<file path="src/rtl/spi_top_core.sv">
`default_nettype none
// +------------------------------------------------------------------------+
// | spi_top_core - Wishbone-slave SPI master, 1..SPI_MAX_CHAR bits per GO   |
// | Rev 1.0                                                                 |
// +------------------------------------------------------------------------+
module spi_top_core #(
  parameter int SPI_MAX_CHAR    = 128,
  parameter int SPI_DIVIDER_LEN = 16,
  parameter int SPI_SS_NB       = 8
) (
  input  logic                 wb_clk_i,
  input  logic                 wb_rst_i,
  input  logic [4:0]           wb_adr_i,
  input  logic [31:0]          wb_dat_i,
  input  logic [3:0]           wb_sel_i,
  input  logic                 wb_we_i,
  input  logic                 wb_stb_i,
  input  logic                 wb_cyc_i,
  output logic                 wb_ack_o,
  output logic                 wb_int_o,
  output logic [31:0]          wb_dat_o,
  output logic [SPI_SS_NB-1:0] ss_pad_o,
  output logic                 sclk_pad_o,
  output logic                 mosi_pad_o,
  input  logic                 miso_pad_i
);

  localparam int NWORDS = SPI_MAX_CHAR / 32;
  localparam int IDX_W  = $clog2(SPI_MAX_CHAR);
  localparam int CNT_W  = IDX_W + 1;

  typedef enum logic [1:0] {
    IDLE  = 2'd0,
    LOAD  = 2'd1,
    SHIFT = 2'd2
  } state_t;

  state_t state, state_nxt;

  logic [SPI_MAX_CHAR-1:0]    data;
  logic [IDX_W-1:0]           char_len;
  logic                       go, rx_neg, tx_neg, lsb, ie, ass;
  logic [SPI_DIVIDER_LEN-1:0] divider, cnt;
  logic [SPI_SS_NB-1:0]       ss;

  logic [CNT_W-1:0] len, rx_bits, tx_idx;
  logic [CNT_W:0]   toggles, last_cnt;
  logic [IDX_W-1:0] rx_pos, tx_pos, first_pos;
  logic             tick, tx_edge, rx_edge, last_toggle;
  logic             bus_req, wr_en;
  logic [31:0]      rd_mux;
  logic             unused_adr;

  // Bit position of the k-th transferred bit within the shared shift register.
  function automatic logic [IDX_W-1:0] bitpos(input logic [CNT_W-1:0] k,
                                              input logic [CNT_W-1:0] n,
                                              input logic lsb_first);
    return IDX_W'(lsb_first ? k : (n - k - CNT_W'(1)));
  endfunction

  assign unused_adr  = ^wb_adr_i[1:0];
  assign bus_req     = wb_cyc_i & wb_stb_i;
  assign wr_en       = bus_req & wb_ack_o & wb_we_i;

  assign len         = (char_len == '0) ? CNT_W'(SPI_MAX_CHAR) : {1'b0, char_len};
  assign last_cnt    = {len, 1'b0} - (CNT_W+1)'(1);
  assign tick        = (state == SHIFT) && (cnt == '0);
  assign tx_edge     = tick && (sclk_pad_o == tx_neg);
  assign rx_edge     = tick && (sclk_pad_o == rx_neg);
  assign last_toggle = tick && (toggles == last_cnt);

  // Drive the bit that will be sampled next; when both happen on the same
  // edge, the sample in flight consumes the current bit.
  assign tx_idx      = rx_bits + CNT_W'(rx_edge);
  assign rx_pos      = bitpos(rx_bits, len, lsb);
  assign tx_pos      = bitpos(tx_idx, len, lsb);
  assign first_pos   = bitpos('0, len, lsb);

  assign ss_pad_o    = ~(ss & (ass ? {SPI_SS_NB{go}} : {SPI_SS_NB{1'b1}}));

  always_ff @(posedge wb_clk_i) begin
    if (wb_rst_i) state <= IDLE;
    else          state <= state_nxt;
  end

  always_comb begin
    state_nxt = state;
    case (state)
      IDLE:    if (go) state_nxt = LOAD;
      LOAD:    state_nxt = SHIFT;
      SHIFT:   if (last_toggle) state_nxt = IDLE;
      default: state_nxt = IDLE;
    endcase
  end

  always_ff @(posedge wb_clk_i) begin
    if (wb_rst_i) begin
      cnt        <= '0;
      sclk_pad_o <= 1'b0;
      mosi_pad_o <= 1'b0;
      rx_bits    <= '0;
      toggles    <= '0;
    end else begin
      case (state)
        LOAD: begin
          cnt        <= divider;
          sclk_pad_o <= 1'b0;
          mosi_pad_o <= data[first_pos];
          rx_bits    <= '0;
          toggles    <= '0;
        end
        SHIFT: begin
          if (tick) begin
            cnt        <= divider;
            sclk_pad_o <= ~sclk_pad_o;
            toggles    <= toggles + (CNT_W+1)'(1);
          end else begin
            cnt <= cnt - SPI_DIVIDER_LEN'(1);
          end
          if (tx_edge && (tx_idx < len)) mosi_pad_o <= data[tx_pos];
          if (rx_edge) rx_bits <= rx_bits + CNT_W'(1);
        end
        default: sclk_pad_o <= 1'b0;
      endcase
    end
  end

  always_comb begin
    rd_mux = '0;
    for (int w = 0; w < NWORDS; w++) begin
      if (wb_adr_i[4:2] == 3'(w)) rd_mux = data[32*w +: 32];
    end
    case (wb_adr_i[4:2])
      3'd4:    rd_mux = {18'b0, ass, ie, lsb, tx_neg, rx_neg, go, 1'b0, char_len};
      3'd5:    rd_mux = {{(32-SPI_DIVIDER_LEN){1'b0}}, divider};
      3'd6:    rd_mux = {{(32-SPI_SS_NB){1'b0}}, ss};
      default: ;
    endcase
  end

  always_ff @(posedge wb_clk_i) begin
    if (wb_rst_i) begin
      wb_ack_o <= 1'b0;
      wb_dat_o <= '0;
      wb_int_o <= 1'b0;
      data     <= '0;
      char_len <= '0;
      go       <= 1'b0;
      rx_neg   <= 1'b0;
      tx_neg   <= 1'b0;
      lsb      <= 1'b0;
      ie       <= 1'b0;
      ass      <= 1'b0;
      divider  <= '0;
      ss       <= '0;
    end else begin
      wb_ack_o <= bus_req & ~wb_ack_o;
      if (bus_req & ~wb_ack_o) wb_dat_o <= rd_mux;
      if (bus_req & wb_ack_o)  wb_int_o <= 1'b0;
      if (last_toggle) begin
        go <= 1'b0;
        if (ie) wb_int_o <= 1'b1;
      end
      if (rx_edge) data[rx_pos] <= miso_pad_i;
      // Every register is frozen while a transfer is in flight.
      if (wr_en && !go) begin
        for (int w = 0; w < NWORDS; w++) begin
          for (int b = 0; b < 4; b++) begin
            if ((wb_adr_i[4:2] == 3'(w)) && wb_sel_i[b])
              data[32*w + 8*b +: 8] <= wb_dat_i[8*b +: 8];
          end
        end
        if (wb_adr_i[4:2] == 3'd4) begin
          if (wb_sel_i[0]) char_len <= wb_dat_i[IDX_W-1:0];
          if (wb_sel_i[1]) begin
            go     <= wb_dat_i[8];
            rx_neg <= wb_dat_i[9];
            tx_neg <= wb_dat_i[10];
            lsb    <= wb_dat_i[11];
            ie     <= wb_dat_i[12];
            ass    <= wb_dat_i[13];
          end
        end
        if (wb_adr_i[4:2] == 3'd5) begin
          for (int b = 0; b < SPI_DIVIDER_LEN/8; b++) begin
            if (wb_sel_i[b]) divider[8*b +: 8] <= wb_dat_i[8*b +: 8];
          end
        end
        if (wb_adr_i[4:2] == 3'd6) begin
          for (int b = 0; b < SPI_SS_NB/8; b++) begin
            if (wb_sel_i[b]) ss[8*b +: 8] <= wb_dat_i[8*b +: 8];
          end
        end
      end
    end
  end

endmodule
`default_nettype wire

</file>
<file path="config.mk">
export PLATFORM = asap7
export DESIGN_NAME = spi_top_core
export DESIGN_NICKNAME = d
export VERILOG_FILES = /design/src/rtl/spi_top_core.sv
export SDC_FILE = /design/constraint.sdc
export NUM_CORES = 1
export LEC_CHECK = 0
export ABC_AREA = 1
export BUFFER_PORTS_ARGS = -buffer_cell BUFx2_ASAP7_75t_R
export CAP_MARGIN = 25
export CORE_MARGIN = 0.75
export CORE_UTILIZATION = 50
export CORNER = BC
export DETAILED_ROUTE_END_ITERATION = 12
export GPL_TIMING_DRIVEN = 0
export PLACE_DENSITY_LB_ADDON = 0.12
export SYNTH_ARGS = -nofsm -noshare
export SYNTH_HDL_FRONTEND = slang
export SYNTH_SLANG_ARGS = --single-unit
export TNS_END_PERCENT = 20
</file>
<file path="constraint.sdc">
# times in ps, capacitances in fF
create_clock -name wb_clk_i -period 800 [get_ports wb_clk_i]
set_input_delay 120 -clock wb_clk_i [delete_from_list [all_inputs] [get_ports wb_clk_i]]
set_output_delay 120 -clock wb_clk_i [all_outputs]
set_load 2 [all_outputs]
</file>
== After elaboration in Yosys (flattened, before gate mapping) ==
Cells that the tools add are included.

* Register bits: 236
* Output and inout port bits: 44
* Logic and storage cells: 152

* Add/sub/neg operators: 10
* $lt $le $gt $ge: 5
* Eq/ne operators: 16
* Mux-type cells: 53
* Bitwise operators: 9
* Reduce and logical (&&, ||, !) cells: 39

{| class="wikitable"
|+ Operators with widths
! cell !! number
|-
| 2-to-1 mux 128 bit || 2
|-
| 2-to-1 mux 8 bit || 19
|-
| bitwise mux 128 bit || 1
|-
| 2-to-1 mux 32 bit || 4
|-
| case mux 32 bit (3 select lines) || 1
|-
| case mux 16 bit (2 select lines) || 1
|-
| less-than comparator 7 x 8 -> 1 bit, second input constant || 3
|-
| logical AND 1 bit || 23
|-
| 2-to-1 mux 7 bit || 3
|-
| subtractor 7 x 1 -> 7 bit, second input constant || 3
|-
| case mux 9 bit (2 select lines) || 1
|-
| logical NOT 16 bit || 1
|-
| 2-to-1 mux 16 bit || 1
|-
| case mux 8 bit (2 select lines) || 1
|-
| subtractor 16 x 1 -> 16 bit, second input constant || 1
|-
| AND reduction 3 bit || 5
|-
| binary-select mux 1 bit (select 7 bit) || 2
|-
| subtractor 7 bit || 2
|-
| 2-to-1 mux 1 bit || 11
|-
| adder 9 x 1 -> 9 bit, second input constant || 1
|-
| == test 3 bit, second input constant || 3
|-
| == test 9 bit || 1
|-
| 2-to-1 mux 9 bit || 1
|-
| subtractor 9 x 1 -> 9 bit, second input constant || 1
|-
| other kinds (26) || 40
|}

== Logic depth before layout (Yosys ltp) ==
Gate-level depths: netlist of the first run.

* Depth after elaboration: 13
* Depth in mapped cells: 24
* Gate-level depth less buffers: 23

== Worst setup path before layout of the first run ==
Ideal clock, no wire load.

* Path type: register -> register
* From: register cnt[12]
* To: register mosi_pad_o
* Setup time: 14.1 ps
* Arrival time: 423.6 ps
* Data required time: 785.9 ps
* Path slack: 362.4 ps
* Stages on the path, launching flop included: 24
* Clock period less this slack: 437.6 ps
* Cells stage by stage: DFFHQNx1 > NAND2x1 > NOR2x1 > NAND2x1 > NOR2x2 > NAND2x2 > OAI21x1 > AOI21x1 > INVx1 > FAx1 > NOR2x1 > AOI21x1 > INVx1 > BUFx2 > OAI21x1 > NAND2x1 > OAI21x1 > NAND2x1 > NAND2x1 > NAND3x1 > AOI21x1 > OAI21x1 > OAI21x1 > AOI21x1

* Cells in the longest elaborated chain, start to end: 11
* Elaborated cells on any way between the ends: 16

{| class="wikitable"
|+ Ends and longest elaborated chain
! element !! RTL line !! text
|-
| start, declared || 43 || <nowiki>logic [SPI_DIVIDER_LEN-1:0] divider, cnt;</nowiki>
|-
| start signal, assigned || 106 || <nowiki>cnt <= divider;</nowiki>
|-
| start signal, assigned || 114 || <nowiki>cnt <= divider;</nowiki>
|-
| start signal, assigned || 118 || <nowiki>cnt <= cnt - SPI_DIVIDER_LEN'(1);</nowiki>
|-
| logical NOT 16 bit * || 67 || <nowiki>assign tick = (state == SHIFT) && (cnt == '0);</nowiki>
|-
| logical AND 1 bit * || 67 ||
|-
| logical AND 1 bit || 69 || <nowiki>assign rx_edge = tick && (sclk_pad_o == rx_neg);</nowiki>
|-
| adder 8 x 1 -> 8 bit || 74 || <nowiki>assign tx_idx = rx_bits + CNT_W'(rx_edge);</nowiki>
|-
| subtractor 7 bit || 58 || <nowiki>return IDX_W'(lsb_first ? k : (n - k - CNT_W'(1)));</nowiki>
|-
| subtractor 7 x 1 -> 7 bit || 58 ||
|-
| 2-to-1 mux 7 bit || 58 ||
|-
| binary-select mux 1 bit (select 7 bit) || 120 || <nowiki>if (tx_edge && (tx_idx < len)) mosi_pad_o <= data[tx_pos];</nowiki>
|-
| 2-to-1 mux 1 bit (implied by the code) || 120 ||
|-
| 2-to-1 mux 1 bit || 120 ||
|-
| case mux 1 bit (2 select lines) || 104 || <nowiki>case (state)</nowiki>
|-
| end signal, assigned || 108 || <nowiki>mosi_pad_o <= data[first_pos];</nowiki>
|-
| end signal, assigned || 120 ||
|-
| end, declared || 24 || <nowiki>output logic mosi_pad_o,</nowiki>
|}

Mark *: on every way between the ends. The rest lies on a longest branch, timed or not. The select of a mux whose other input is x is not followed.
A chain may end at the register's enable or synchronous reset.

== Worst setup path after layout of the first run ==
Ends and elaborated chain as after synthesis.

==> summary.txt, run 1 <==
GRT
  • GRT Overall Usage: 0.1857
  • Vias in the first global route: 20620
  • First-pass GRT wire length: 13.49 mm
  • Total grt overflow: 0
  • Pin count of the biggest net entering global routing: 24

Route
  • WL final: 9.859 mm
  • Post-DRT Antenna Nets: 0
  • Drt initial violations: 557
  • Routed vias: 24490
  • Routed len/inst: 3.573 um
  • Drt drc: 0
  • Drt pass-1 iters: 5
  • Vias/cell: 8.877

STA
  • Unrepaired setup endpoints after global routing: no
  • Final setup fails: 0
  • Worst slew pin tran: 102.0 ps
  • Peak Freq: 1946 MHz
  • Max_slew headroom: 0.6812
  • Final hold violations: 0
  • Worst Skew: 6.840 ps
  • Setup TNS Final: 0 ps
  • Final period util: 0.6423
  • Fin crit period: 513.9 ps
  • Fin. max-slew vios: 0

Power
  • Pleak: 215.4 nW
  • PwrDens: 3090 mW/mm2
  • Peak VDD IR: 0.001581 V

Logic synthesis
  • Avg Cell Area, Syn: 0.1106 um2
  • Warnings, synthesis: 1
  • Post-Synthesis Cells: 2475
  • Synthesized area: 273.8 um2
  • Sequential area share after synthesis: 0.2514
  • Asr flop ratio synth: 0
  • Post-synthesis cell type count: 37
  • Net count after synthesis: 2527
  • Synth Register Bits: 236
  • Ys flop type: DFFHQNx1

Finish
  • Final nets: 2631
  • # diodes: 0
  • Synthesis-to-layout area growth: 6.327%
  • Final Util: 0.5362
  • Share of cells above drive strength 1: 0.3046
  • Filler cells: 3143

Worst setup path
  • CP Data Arrival Time: 567 ps
  • Crit path required time: 853 ps
  • Critical Path Sink Type: flip-flop
  • Crit-path max FO: 10
  • Critical Path Start Type: flip-flop
  • Reg2Reg Setup Slack: 286 ps
  • Setup CP Type: reg2reg

CTS
  • CTS Hold Bufs: 0
  • CTS tree: built
  • Clock latency on the worst-skew pair: 67 ps
  • Max clock buf depth: 3
  • Post-cts sizing count: 0
  • Post-CTS Setup Bufs: 0
  • Clk pin slew, worst setup/hold paths: 13 ps
  • H-tree Lvls: 1
  • Cts bufs inserted: 15
  • Root buffer cell: BUFx8
  • Clock Sinks: 236

Floorplanning
  • Die height: 24.90 um
  • Std cell rows: 86
  • Initial core utilization: 0.5043
  • Core Area: 542.9 um2
  • Die area: 620.0 um2
  • IO Pins: 91
  • Die X: 24.90 um

Place
  • GPL Wtd Cong: 0.7113
  • Hpwl dp: 7.707 mm
  • PortBufs: 87

Outcome
  • Status: finished clean

Worst hold path
  • Worst Hold Class: reg2reg

Run
  • Max cap viols: 0
-- critical path: stages (launching register included) --
cell and delay, ps:
DFFHQNx1 49, NAND2x1 19, NOR2x1 20, NAND2x1 23
NOR2x2 20, NAND2x2 19, OAI21x1 20, AOI21x1 16
INVx1 16, FAx1 62, NOR2x1 13, AOI21x1 17
INVx1 22, BUFx2 38, OAI21x1 16, NAND2x1 17
OAI21x1 11, NAND2x1 18, NAND2x1 11, NAND3x1 13
AOI21x1 10, OAI21x1 13, OAI21x1 11, AOI21x1 10
-- report_power, final --
part / total [mW] / switching [mW] / internal (mW)
sequential: 0.452 / 0.00266 / 0.450
clock: 0.372 / 0.170 / 0.202
combinational: 0.0748 / 0.0516 / 0.0231
-- final cells by class --
| type | instances | area (um2) | share of cell area |
|---|---|---|---|
| multi-input combinational | 1769 | 179.2 | 0.6157 |
| sequential | 236 | 68.82 | 0.2364 |
| inverter | 307 | 13.46 | 0.04623 |
| buffer | 163 | 12.28 | 0.04217 |
| timing repair buffer | 87 | 6.342 | 0.02179 |
| clock buffer | 23 | 5.817 | 0.01998 |
| tap | 172 | 5.016 | 0.01723 |
| clock inverter | 2 | 0.1458 | 0.0005009 |
-- per-layer routing --
metal | global-route usage | part of all wire | routed length (um)
M2 | 0.4170 | 0.33 | 3287
M7 | 0 | 0 | 0
M4 | 0.08307 | 0.17 | 1661
M5 | 0.03196 | 0.030 | 299
M3 | 0.3709 | 0.46 | 4583
M6 | 0.001644 | 0.0026 | 26
-- cells by family after synthesis --
logic type      after synthesis  share of synthesized area
fa+ha+maj                     8                   0.005166
flops                       236                     0.2514
buf+inv                     470                    0.09399
simple gates                783                     0.2592
xor+xnor                     27                    0.01582
compound gates              951                     0.3744
-- cells in the final DEF, fill, tap and decap left out, types with 4 or more instances in the layout --
cell | synthesis | routed
AND2x2 | 146 | 146
AND3x1 | 59 | 59
AO21x1 | 289 | 289
AO221x1 | 32 | 32
AO32x1 | 40 | 40
AOI21x1 | 147 | 147
AOI221x1 | 18 | 18
BUFx16f | 0 | 12
BUFx2 | 154 | 242
BUFx3 | 4 | 4
BUFx4f | 1 | 5
BUFx6f | 4 | 4
DFFHQNx1 | 236 | 236
FAx1 | 5 | 5
INVx1 | 305 | 305
NAND2x1 | 259 | 259
NAND2x2 | 11 | 11
NAND3x1 | 11 | 11
NOR2x1 | 268 | 268
NOR2x2 | 8 | 8
OA211x2 | 105 | 105
OA21x2 | 206 | 206
OAI21x1 | 98 | 98
OAI22x1 | 9 | 9
OR4x1 | 9 | 9
XOR2x2 | 24 | 24
-- per-stage QoR --
stage	power (mW)	area, um2	hold WS, ps	std cells	setup slack, ps
final	0.8995	291.1	42.89	2759	286.1
after global routing	0.9125	291.1	43.79	2759	273.7
after CTS	0.8981	291.1	42.79	2759	299.7
after detailed placement	0.5402	285.1	42.63	2734	302.5
after global placement	0.5400	285.1	42.79	2734	307.2
after floorplan	0.5122	273.8	40.67	2475	362.4
-- registers in the layout (all words and copies together) (netlist names) --
signal      count
data          128
wb_dat_o       32
cnt            16
divider        16
toggles         9
rx_bits         8
ss              8
char_len        7
state           2
ass             1
go              1
ie              1
lsb             1
mosi_pad_o      1
rx_neg          1
sclk_pad_o      1
tx_neg          1
wb_ack_o        1
wb_int_o        1
-- Yosys cell counts, types with 4 or more instances --
cell,n,area (um2)
AND2x2,146,12.77
AND3x1,59,5.161
AO21x1,289,25.28
AO221x1,32,4.666
AO32x1,40,4.666
AOI21x1,147,17.15
AOI221x1,18,3.674
BUFx2,154,11.23
BUFx3,4,0.3499
BUFx6f,4,0.5832
DFFHQNx1,236,68.82
FAx1,5,1.021
INVx1,305,13.34
NAND2x1,259,22.66
NAND2x2,11,1.604
NAND3x1,11,1.764
NOR2x1,268,23.44
NOR2x2,8,1.166
OA211x2,105,12.25
OA21x2,206,21.02
OAI21x1,98,11.43
OAI22x1,9,1.312
OR4x1,9,0.9185
XOR2x2,24,3.849
-- path summary, 6_finish.rpt --
kind | start | endpoint | depth (start not counted)
setup / recovery | cnt[12]$_SDFFE_PP0P_ | mosi_pad_o$_SDFFE_PP0P_ | 23
setup reg to reg | cnt[12]$_SDFFE_PP0P_ | mosi_pad_o$_SDFFE_PP0P_ | 23
hold / removal | state[1]$_SDFFE_PP0P_ | state[0]$_SDFFE_PP0P_ | 1
hold reg to reg | state[1]$_SDFFE_PP0P_ | state[0]$_SDFFE_PP0P_ | 1
Power figures use the tool's default switching activity.
==> run 2, diff against run 1 <==
Clock period 800 ps to 506 ps, I/O delays scaled along.
==> run 2 against run 1 <==
Compared with the run above: final area about the same; clock power up 58%; via count about the same; non-clock buffer count is 2 higher; hold slack worse by 15 ps; clock skew barely moved; worst setup slack got worse by 280 ps; final cell count about the same; clock-buffer cell count is the same; fmax rose by 3.7%.
==> summary.txt, run 2 (synthesis gave the netlist of run 1 again) <==
Outcome
  • Status: finished clean

CTS
  • CTS tree: built
  • CTS Hold Bufs: 0 (unchanged)
  • Cts bufs inserted: 15 (unchanged)
  • H-tree Lvls: 1 (unchanged)
  • Clock Sinks: 236 (unchanged)
  • Root buffer cell: BUFx8
  • Clk pin slew, worst setup/hold paths: 15 ps (+2 ps)
  • Clock latency on the worst-skew pair: 67 ps (about the same)
  • Max clock buf depth: 3 (unchanged)

Worst hold path
  • Worst Hold Class: in2reg

Route
  • WL final: 9.859 mm (unchanged)
  • Wl on M2: 3.283 mm (-0.12%)
  • Routed vias: 24480 (-0.069%)
  • Drt initial violations: 560 (+0.54%)
  • Drt pass-1 iters: 4 (-1)
  • Post-DRT Antenna Nets: 0 (unchanged)
  • M3 WL: 4.587 mm (about the same)
  • M4 wire length: 1.677 mm (+0.96%)
  • Vias/cell: 8.865 (-0.14%)
  • Routed len/inst: 3.571 um (about the same)
  • Drt drc: 0 (unchanged)

Place
  • PortBufs: 87 (unchanged)
  • GPL Wtd Cong: 0.7113 (unchanged)
  • Hpwl dp: 7.707 mm (unchanged)
  • Cells after DPL: 2734 (unchanged)

STA
  • Final setup fails: 0 (unchanged)
  • Hold_ws: 27.63 ps (-15.25 ps)
  • Final period util: 0.9793 (+0.3370)
  • Fin. max-slew vios: 0 (unchanged)
  • Fin crit period: 495.5 ps (-18.35 ps)
  • Worst Skew: 6.818 ps (-0.02182 ps)
  • Worst slew pin tran: 101.5 ps (-0.5128 ps)
  • Peak Freq: 2018 MHz (+3.7%)
  • Final hold violations: 0 (unchanged)
  • Max_slew headroom: 0.6828 (+0.001603)
  • Setup TNS Final: 0 ps (unchanged)

Power
  • Switching share of power: 0.2498 (about the same)
  • Peak VDD IR: 0.002489 V (+57%)
  • PwrDens: 4882 mW/mm2 (+58%)
  • Net Switching: 0.3554 mW (+58%)
  • Post-layout total power: 1.423 mW (+58%)
  • Flop pwr share: 0.503 (about the same)
  • Gate power share: 0.083 (about the same)
  • Pleak: 215.9 nW (+0.21%)
  • Pint: 1.067 mW (+58%)
  • Power share of the clock group: 0.414 (about the same)

Worst setup path
  • Crit-path max FO: 10 (unchanged)
  • Worst path max stage delay: 57 ps (-5 ps)
  • Crit-path slowest cell: FAx1
  • Critical Path Start Type: flip-flop
  • Crit path cell chain: NAND2x1, NOR2x1, NAND2x1, NOR2x2, NAND2x2, OAI21x1, AOI21x1, INVx1, FAx1, NOR2x1, AOI21x1, INVx2, BUFx3, OAI21x1, NAND2x1, OAI21x1, NAND2x1, NAND2x1, NAND3x1, AOI21x1, OAI21x1, OAI21x1, AOI21x1
  • Critical path's top delay family: simple AND/OR/NAND/NOR gates
  • Crit path required time: 559 ps (-294 ps)
  • CP bufs+invs: 3 (unchanged)
  • Setup CP Type: reg2reg
  • Critical Path Sink Type: flip-flop
  • CP Data Arrival Time: 549 ps (-18 ps)

Floorplanning
  • Initial core utilization: 0.5043 (unchanged)
  • Die area: 620.0 um2 (unchanged)
  • Std cell rows: 86 (unchanged)
  • Core Area: 542.9 um2 (unchanged)
  • Die X: 24.90 um (unchanged)
  • IO Pins: 91 (unchanged)
  • Die height: 24.90 um (unchanged)

Finish
  • # diodes: 0 (unchanged)
  • Final nets: 2633 (+0.076%)
  • Synthesis-to-layout area growth: 6.428% (about the same)
  • Biggest regs: data (128), wb_dat_o (32)
  • Max reg flops: 128 (unchanged)
  • Most frequent cells in the layout: INVx1, AO21x1, NOR2x1
  • Most common cell after layout, fill and taps aside: INVx1
  • Non-filler cells, final: 2761 (+0.072%)
  • Share of cells above drive strength 1: 0.3055 (+0.0009234)
  • Filler cells: 3143 (unchanged)
  • Largest Register: data

GRT
  • GRT Overall Usage: 0.1857 (unchanged)
  • Total grt overflow: 0 (unchanged)
  • First-pass GRT wire length: 13.49 mm (unchanged)
  • Vias in the first global route: 20620 (unchanged)
  • Pin count of the biggest net entering global routing: 24 (unchanged)

Run
  • Max cap viols: 0 (unchanged)
[run 2: per-layer routing]
layer / part of all wire / track usage
M2: 0.33 / 0.4170
M3: 0.47 / 0.3709
M4: 0.17 / 0.08307
M5: 0.029 / 0.03196
M6: 0.0022 / 0.001644
M7: 0 / 0
[run 2: power groups by stage]
stage | Clock, mW | Sequential (mW) | Combinational [mW]
finish | 0.589 | 0.715 | 0.118
CTS | 0.588 | 0.716 | 0.116
global placement | 0 | 0.739 | 0.115
global route | 0.608 | 0.715 | 0.120
detailed placement | 0 | 0.739 | 0.115
floorplan | 0 | 0.738 | 0.0719
[run 2: worst register-to-register path, delay by kind of cell (launching register included)]
family	cells	stage delay [ps]
AO/OA/AOI/OAI	9	135
adder cells (fa/ha/maj)	1	57
buffers and inverters	3	67
flip-flops	1	49
AND/OR/NAND/NOR	10	177
[run 2: cell type report]
cell class              count  area (um2)  area share
well taps                 172       5.016     0.01721
flip-flops and latches    236       68.82      0.2362
multi-input cells        1769       179.2      0.6151
plain buffers             163       12.36     0.04243
inverters                 307       13.47     0.04623
clock buffers              23       5.817     0.01996
clock inverters             2      0.1458   0.0005004
repair buffers             89       6.517     0.02237
[run 2: worst paths after layout]
path / from / end / slack, ps / cells after the start
max: cnt[12]$_SDFFE_PP0P_ / mosi_pad_o$_SDFFE_PP0P_ / 10 / 23
max reg2reg: cnt[12]$_SDFFE_PP0P_ / mosi_pad_o$_SDFFE_PP0P_ / 10 / 23
min reg2reg: state[1]$_SDFFE_PP0P_ / state[0]$_SDFFE_PP0P_ / 43 / 1
min: wb_dat_i[8] / go$_SDFF_PP0_ / 28 / 2
[run 2: per-stage QoR]
stage / utilization / instance area [um2] / worst slack, ps
CTS: 0.5362 / 291.1 / 5.721
finish: 0.5367 / 291.4 / 10.48
global route: 0.5367 / 291.4 / -1.552
floorplan: - / 273.8 / 68.35
global placement: 0.5252 / 285.1 / 13.23
detailed placement: 0.5252 / 285.1 / 8.477
[run 2: timing repair]
item / CTS / global route
endpoints found under the setup margin: 0 / 1
setup buffers: 0 / 2
gates resized for setup: 0 / 6
==> run 3, diff against run 2 <==
Clock period 506 ps to 430 ps, I/O delays scaled along.
==> run 3 against run 2 <==
Compared with the run above: the flow now finishes with violations (setup timing); utilization up 1.0 points; sequential share of layout area fell by 0.44 points; sequential cell count did not move; total power up 20%; combinational power increased by 19%; hold slack lost 13 ps; critical path depth is the same; first-iteration DRC count decreased by 7.5%; clock power is 24% higher; register-to-register slack worse by 28 ps; final area increased by 2.0%; fmax increased by 11%; largest cell class unchanged.
==> summary.txt, run 3 (synthesis gave the netlist of run 1 again) <==
Outcome
  • Status: finished, violations left
  • Failing checks: setup timing

CTS
  • Clock latency on the worst-skew pair: 69 ps (+2 ps)
  • Clock Sinks: 236 (unchanged)
  • Root buffer cell: BUFx8
  • CTS tree: built
  • Clk pin slew, worst setup/hold paths: 18 ps (+2 ps)
  • Cts bufs inserted: 15 (unchanged)
  • Max clock buf depth: 3 (unchanged)
  • H-tree Lvls: 1 (unchanged)

Worst setup path
  • R2r startpoint: cnt[0]$_SDFFE_PP0P_
  • CP Data Arrival Time: 501 ps (-48 ps)
  • Crit-path max FO: 10 (unchanged)
  • Crit path cell chain: NAND2x2, NOR2x2, NAND2x2, NOR2x2, NAND2x2, NOR2x2, NAND2x1, NAND2x1, INVx2, FAx1, NOR2x1, AOI21x1, BUFx6f, OAI21x1, NAND2x1, OAI21x1, NAND2x1, NAND2x1, NAND3x1, AOI21x1, OAI21x1, OAI21x1, AOI21x1
  • Setup CP Type: reg2reg
  • Critical Path Start Type: flip-flop
  • Crit path required time: 484 ps (-76 ps)
  • Critical Path Sink Type: flip-flop
  • Crit-path slowest cell: DFFHQNx1
  • Most frequent CP cell: NAND2x1
  • Worst path max stage delay: 45 ps (-12 ps)
  • Crit path launch: cnt[0]$_SDFFE_PP0P_

GRT
  • Vias in the first global route: 20390 (-1.1%)
  • Grt M2 use: 0.4209 (+0.003903)
  • GRT Max-Usage Layer: M2
  • Total grt overflow: 0 (unchanged)
  • GR Util M4: 0.07987 (-0.003200)
  • Routing usage on M3: 0.3686 (-0.002320)
  • GRT Overall Usage: 0.1856 (about the same)
  • First-pass GRT wire length: 13.51 mm (+0.13%)
  • Pin count of the biggest net entering global routing: 24 (unchanged)

Finish
  • Final nets: 2667 (+1.3%)
  • Max reg flops: 128 (unchanged)
  • Share of cells above drive strength 1: 0.3247 (+0.01917)
  • Most common cell after layout, fill and taps aside: INVx1
  • Non-filler cells, final: 2796 (+1.3%)
  • # diodes: 0 (unchanged)
  • Biggest regs: data (128), wb_dat_o (32)
  • Largest Register: data
  • Design Area, Final: 297.1 um2 (+2.0%)
  • Most frequent cells in the layout: INVx1, AO21x1, NOR2x1
  • Synthesis-to-layout area growth: 8.510%

Floorplanning
  • IO Pins: 91 (unchanged)
  • Die height: 24.90 um (unchanged)
  • Initial core utilization: 0.5043 (unchanged)
  • Die X: 24.90 um (unchanged)
  • Core Area: 542.9 um2 (unchanged)
  • Die area: 620.0 um2 (unchanged)
  • Std cell rows: 86 (unchanged)

Route
  • Post-DRT Antenna Nets: 0 (unchanged)
  • Vias/cell: 8.871 (about the same)
  • Drt initial violations: 518 (-7.5%)
  • Routed vias: 24800 (+1.3%)
  • Drt drc: 0 (unchanged)
  • Drt pass-1 iters: 4 (unchanged)
  • Routed len/inst: 3.541 um (-0.84%)
  • WL final: 9.900 mm (+0.42%)

STA
  • Final setup fails: 1 (+1)
  • Peak Freq: 2236 MHz (+11%)
  • Worst slew pin tran: 100.5 ps (-1.022 ps)
  • Final hold violations: 0 (unchanged)
  • Max_slew headroom: 0.6860 (+0.003194)
  • Fin. max-slew vios: 0 (unchanged)
  • Unrepaired setup endpoints after global routing: yes
  • Final period util: 1.040 (+0.06087)
  • Worst Skew: 6.895 ps (+0.07695 ps)
  • Final WS setup: -17.27 ps (-27.75 ps)
  • Fin crit period: 447.3 ps (-48.25 ps)

Power
  • Peak VDD IR: 0.003829 V (+54%)
  • PwrDens: 5761 mW/mm2 (+18%)
  • Pleak: 224.7 nW (+4.1%)

Place
  • PortBufs: 87 (unchanged)
  • GPL Wtd Cong: 0.6972 (-2.0%)
  • Cells after DPL: 2734 (unchanged)
  • Placed Instance Area: 285.2 um2 (about the same)
  • Hpwl dp: 7.727 mm (+0.25%)

Worst hold path
  • Worst Hold Class: in2reg
  • Beginning of the worst hold path: wb_dat_i[8]

Run
  • Max cap viols: 0 (unchanged)
==> run 3: cell types whose count changed in the layout (fill, tap and decap cells not counted), sizes merged <==
cell,delta
INV,+1
BUF,+33
CKINVDC,+1
==> run 3: cell type report <==
| cell class | instances | area [um2] |
|---|---|---|
| inverters | 307 | 13.66 |
| multi-input cells | 1769 | 180.4 |
| well taps | 172 | 5.016 |
| plain buffers | 163 | 12.82 |
| repair buffers | 123 | 9.725 |
| fillers | 3007 | 245.8 |
| clock buffers | 22 | 5.934 |
| clock inverters | 4 | 0.6707 |
| flip-flops and latches | 236 | 68.86 |
==> run 3: power by group <==
group          internal (mW)  total, mW  switching (mW)  leakage (nW)
Combinational         0.0435      0.140          0.0962           179
Clock                  0.397      0.731           0.334          6.26
Sequential             0.836      0.841         0.00479          39.0
Total                   1.28       1.71           0.435           225
==> run 3: worst max-delay path, delay by kind of cell (launching register included) <==
family / cells / cell delay [ps]
simple gates: 13 / 186
compound gates: 7 / 101
flops: 1 / 45
fa+ha+maj: 1 / 43
buf+inv: 2 / 37
==> run 3: repair_timing <==
action,4_1_cts,5_1_grt
endpoints found under the hold margin,0,0
pin swaps,14,18
gates resized for setup,45,17
setup buffers,25,9
endpoints found under the setup margin,126,108
hold buffers,0,0
cloned,0,2
==> run 3: metal layers <==
layer	wire, um	up-vias	share of wire
M1	-	8589	-
M2	3322	13410	0.34
M3	4584	2434	0.46
M4	1661	342	0.17
M5	302	26	0.031
M6	27	2	0.0027
M7	2	-	0.00020
==> run 3: worst paths after layout <==
kind | endpoint | slack (ps) | cells after the start
setup / recovery | mosi_pad_o$_SDFFE_PP0P_ | -17 | 23
hold / removal | go$_SDFF_PP0_ | 14 | 2
setup reg to reg | mosi_pad_o$_SDFFE_PP0P_ | -17 | 23
hold reg to reg | wb_dat_o[3]$_SDFFE_PP0P_ | 45 | 1
==> run 3: through the flow <==
step	hold slack (ps)	power [mW]	setup WS [ps]	TNS [ps]	utilization
2_1_floorplan	40.67	0.9528	1.929	0	-
3_3_place_gp	44.35	1.005	-63.84	-4511	0.5254
3_5_place_dp	43.63	1.005	-63.18	-4584	0.5254
4_1_cts	12.71	1.708	-7.714	-7.714	0.5444
5_1_grt	14.39	1.733	-28.17	-28.85	0.5472
6_report	14.34	1.712	-17.27	-17.27	0.5472
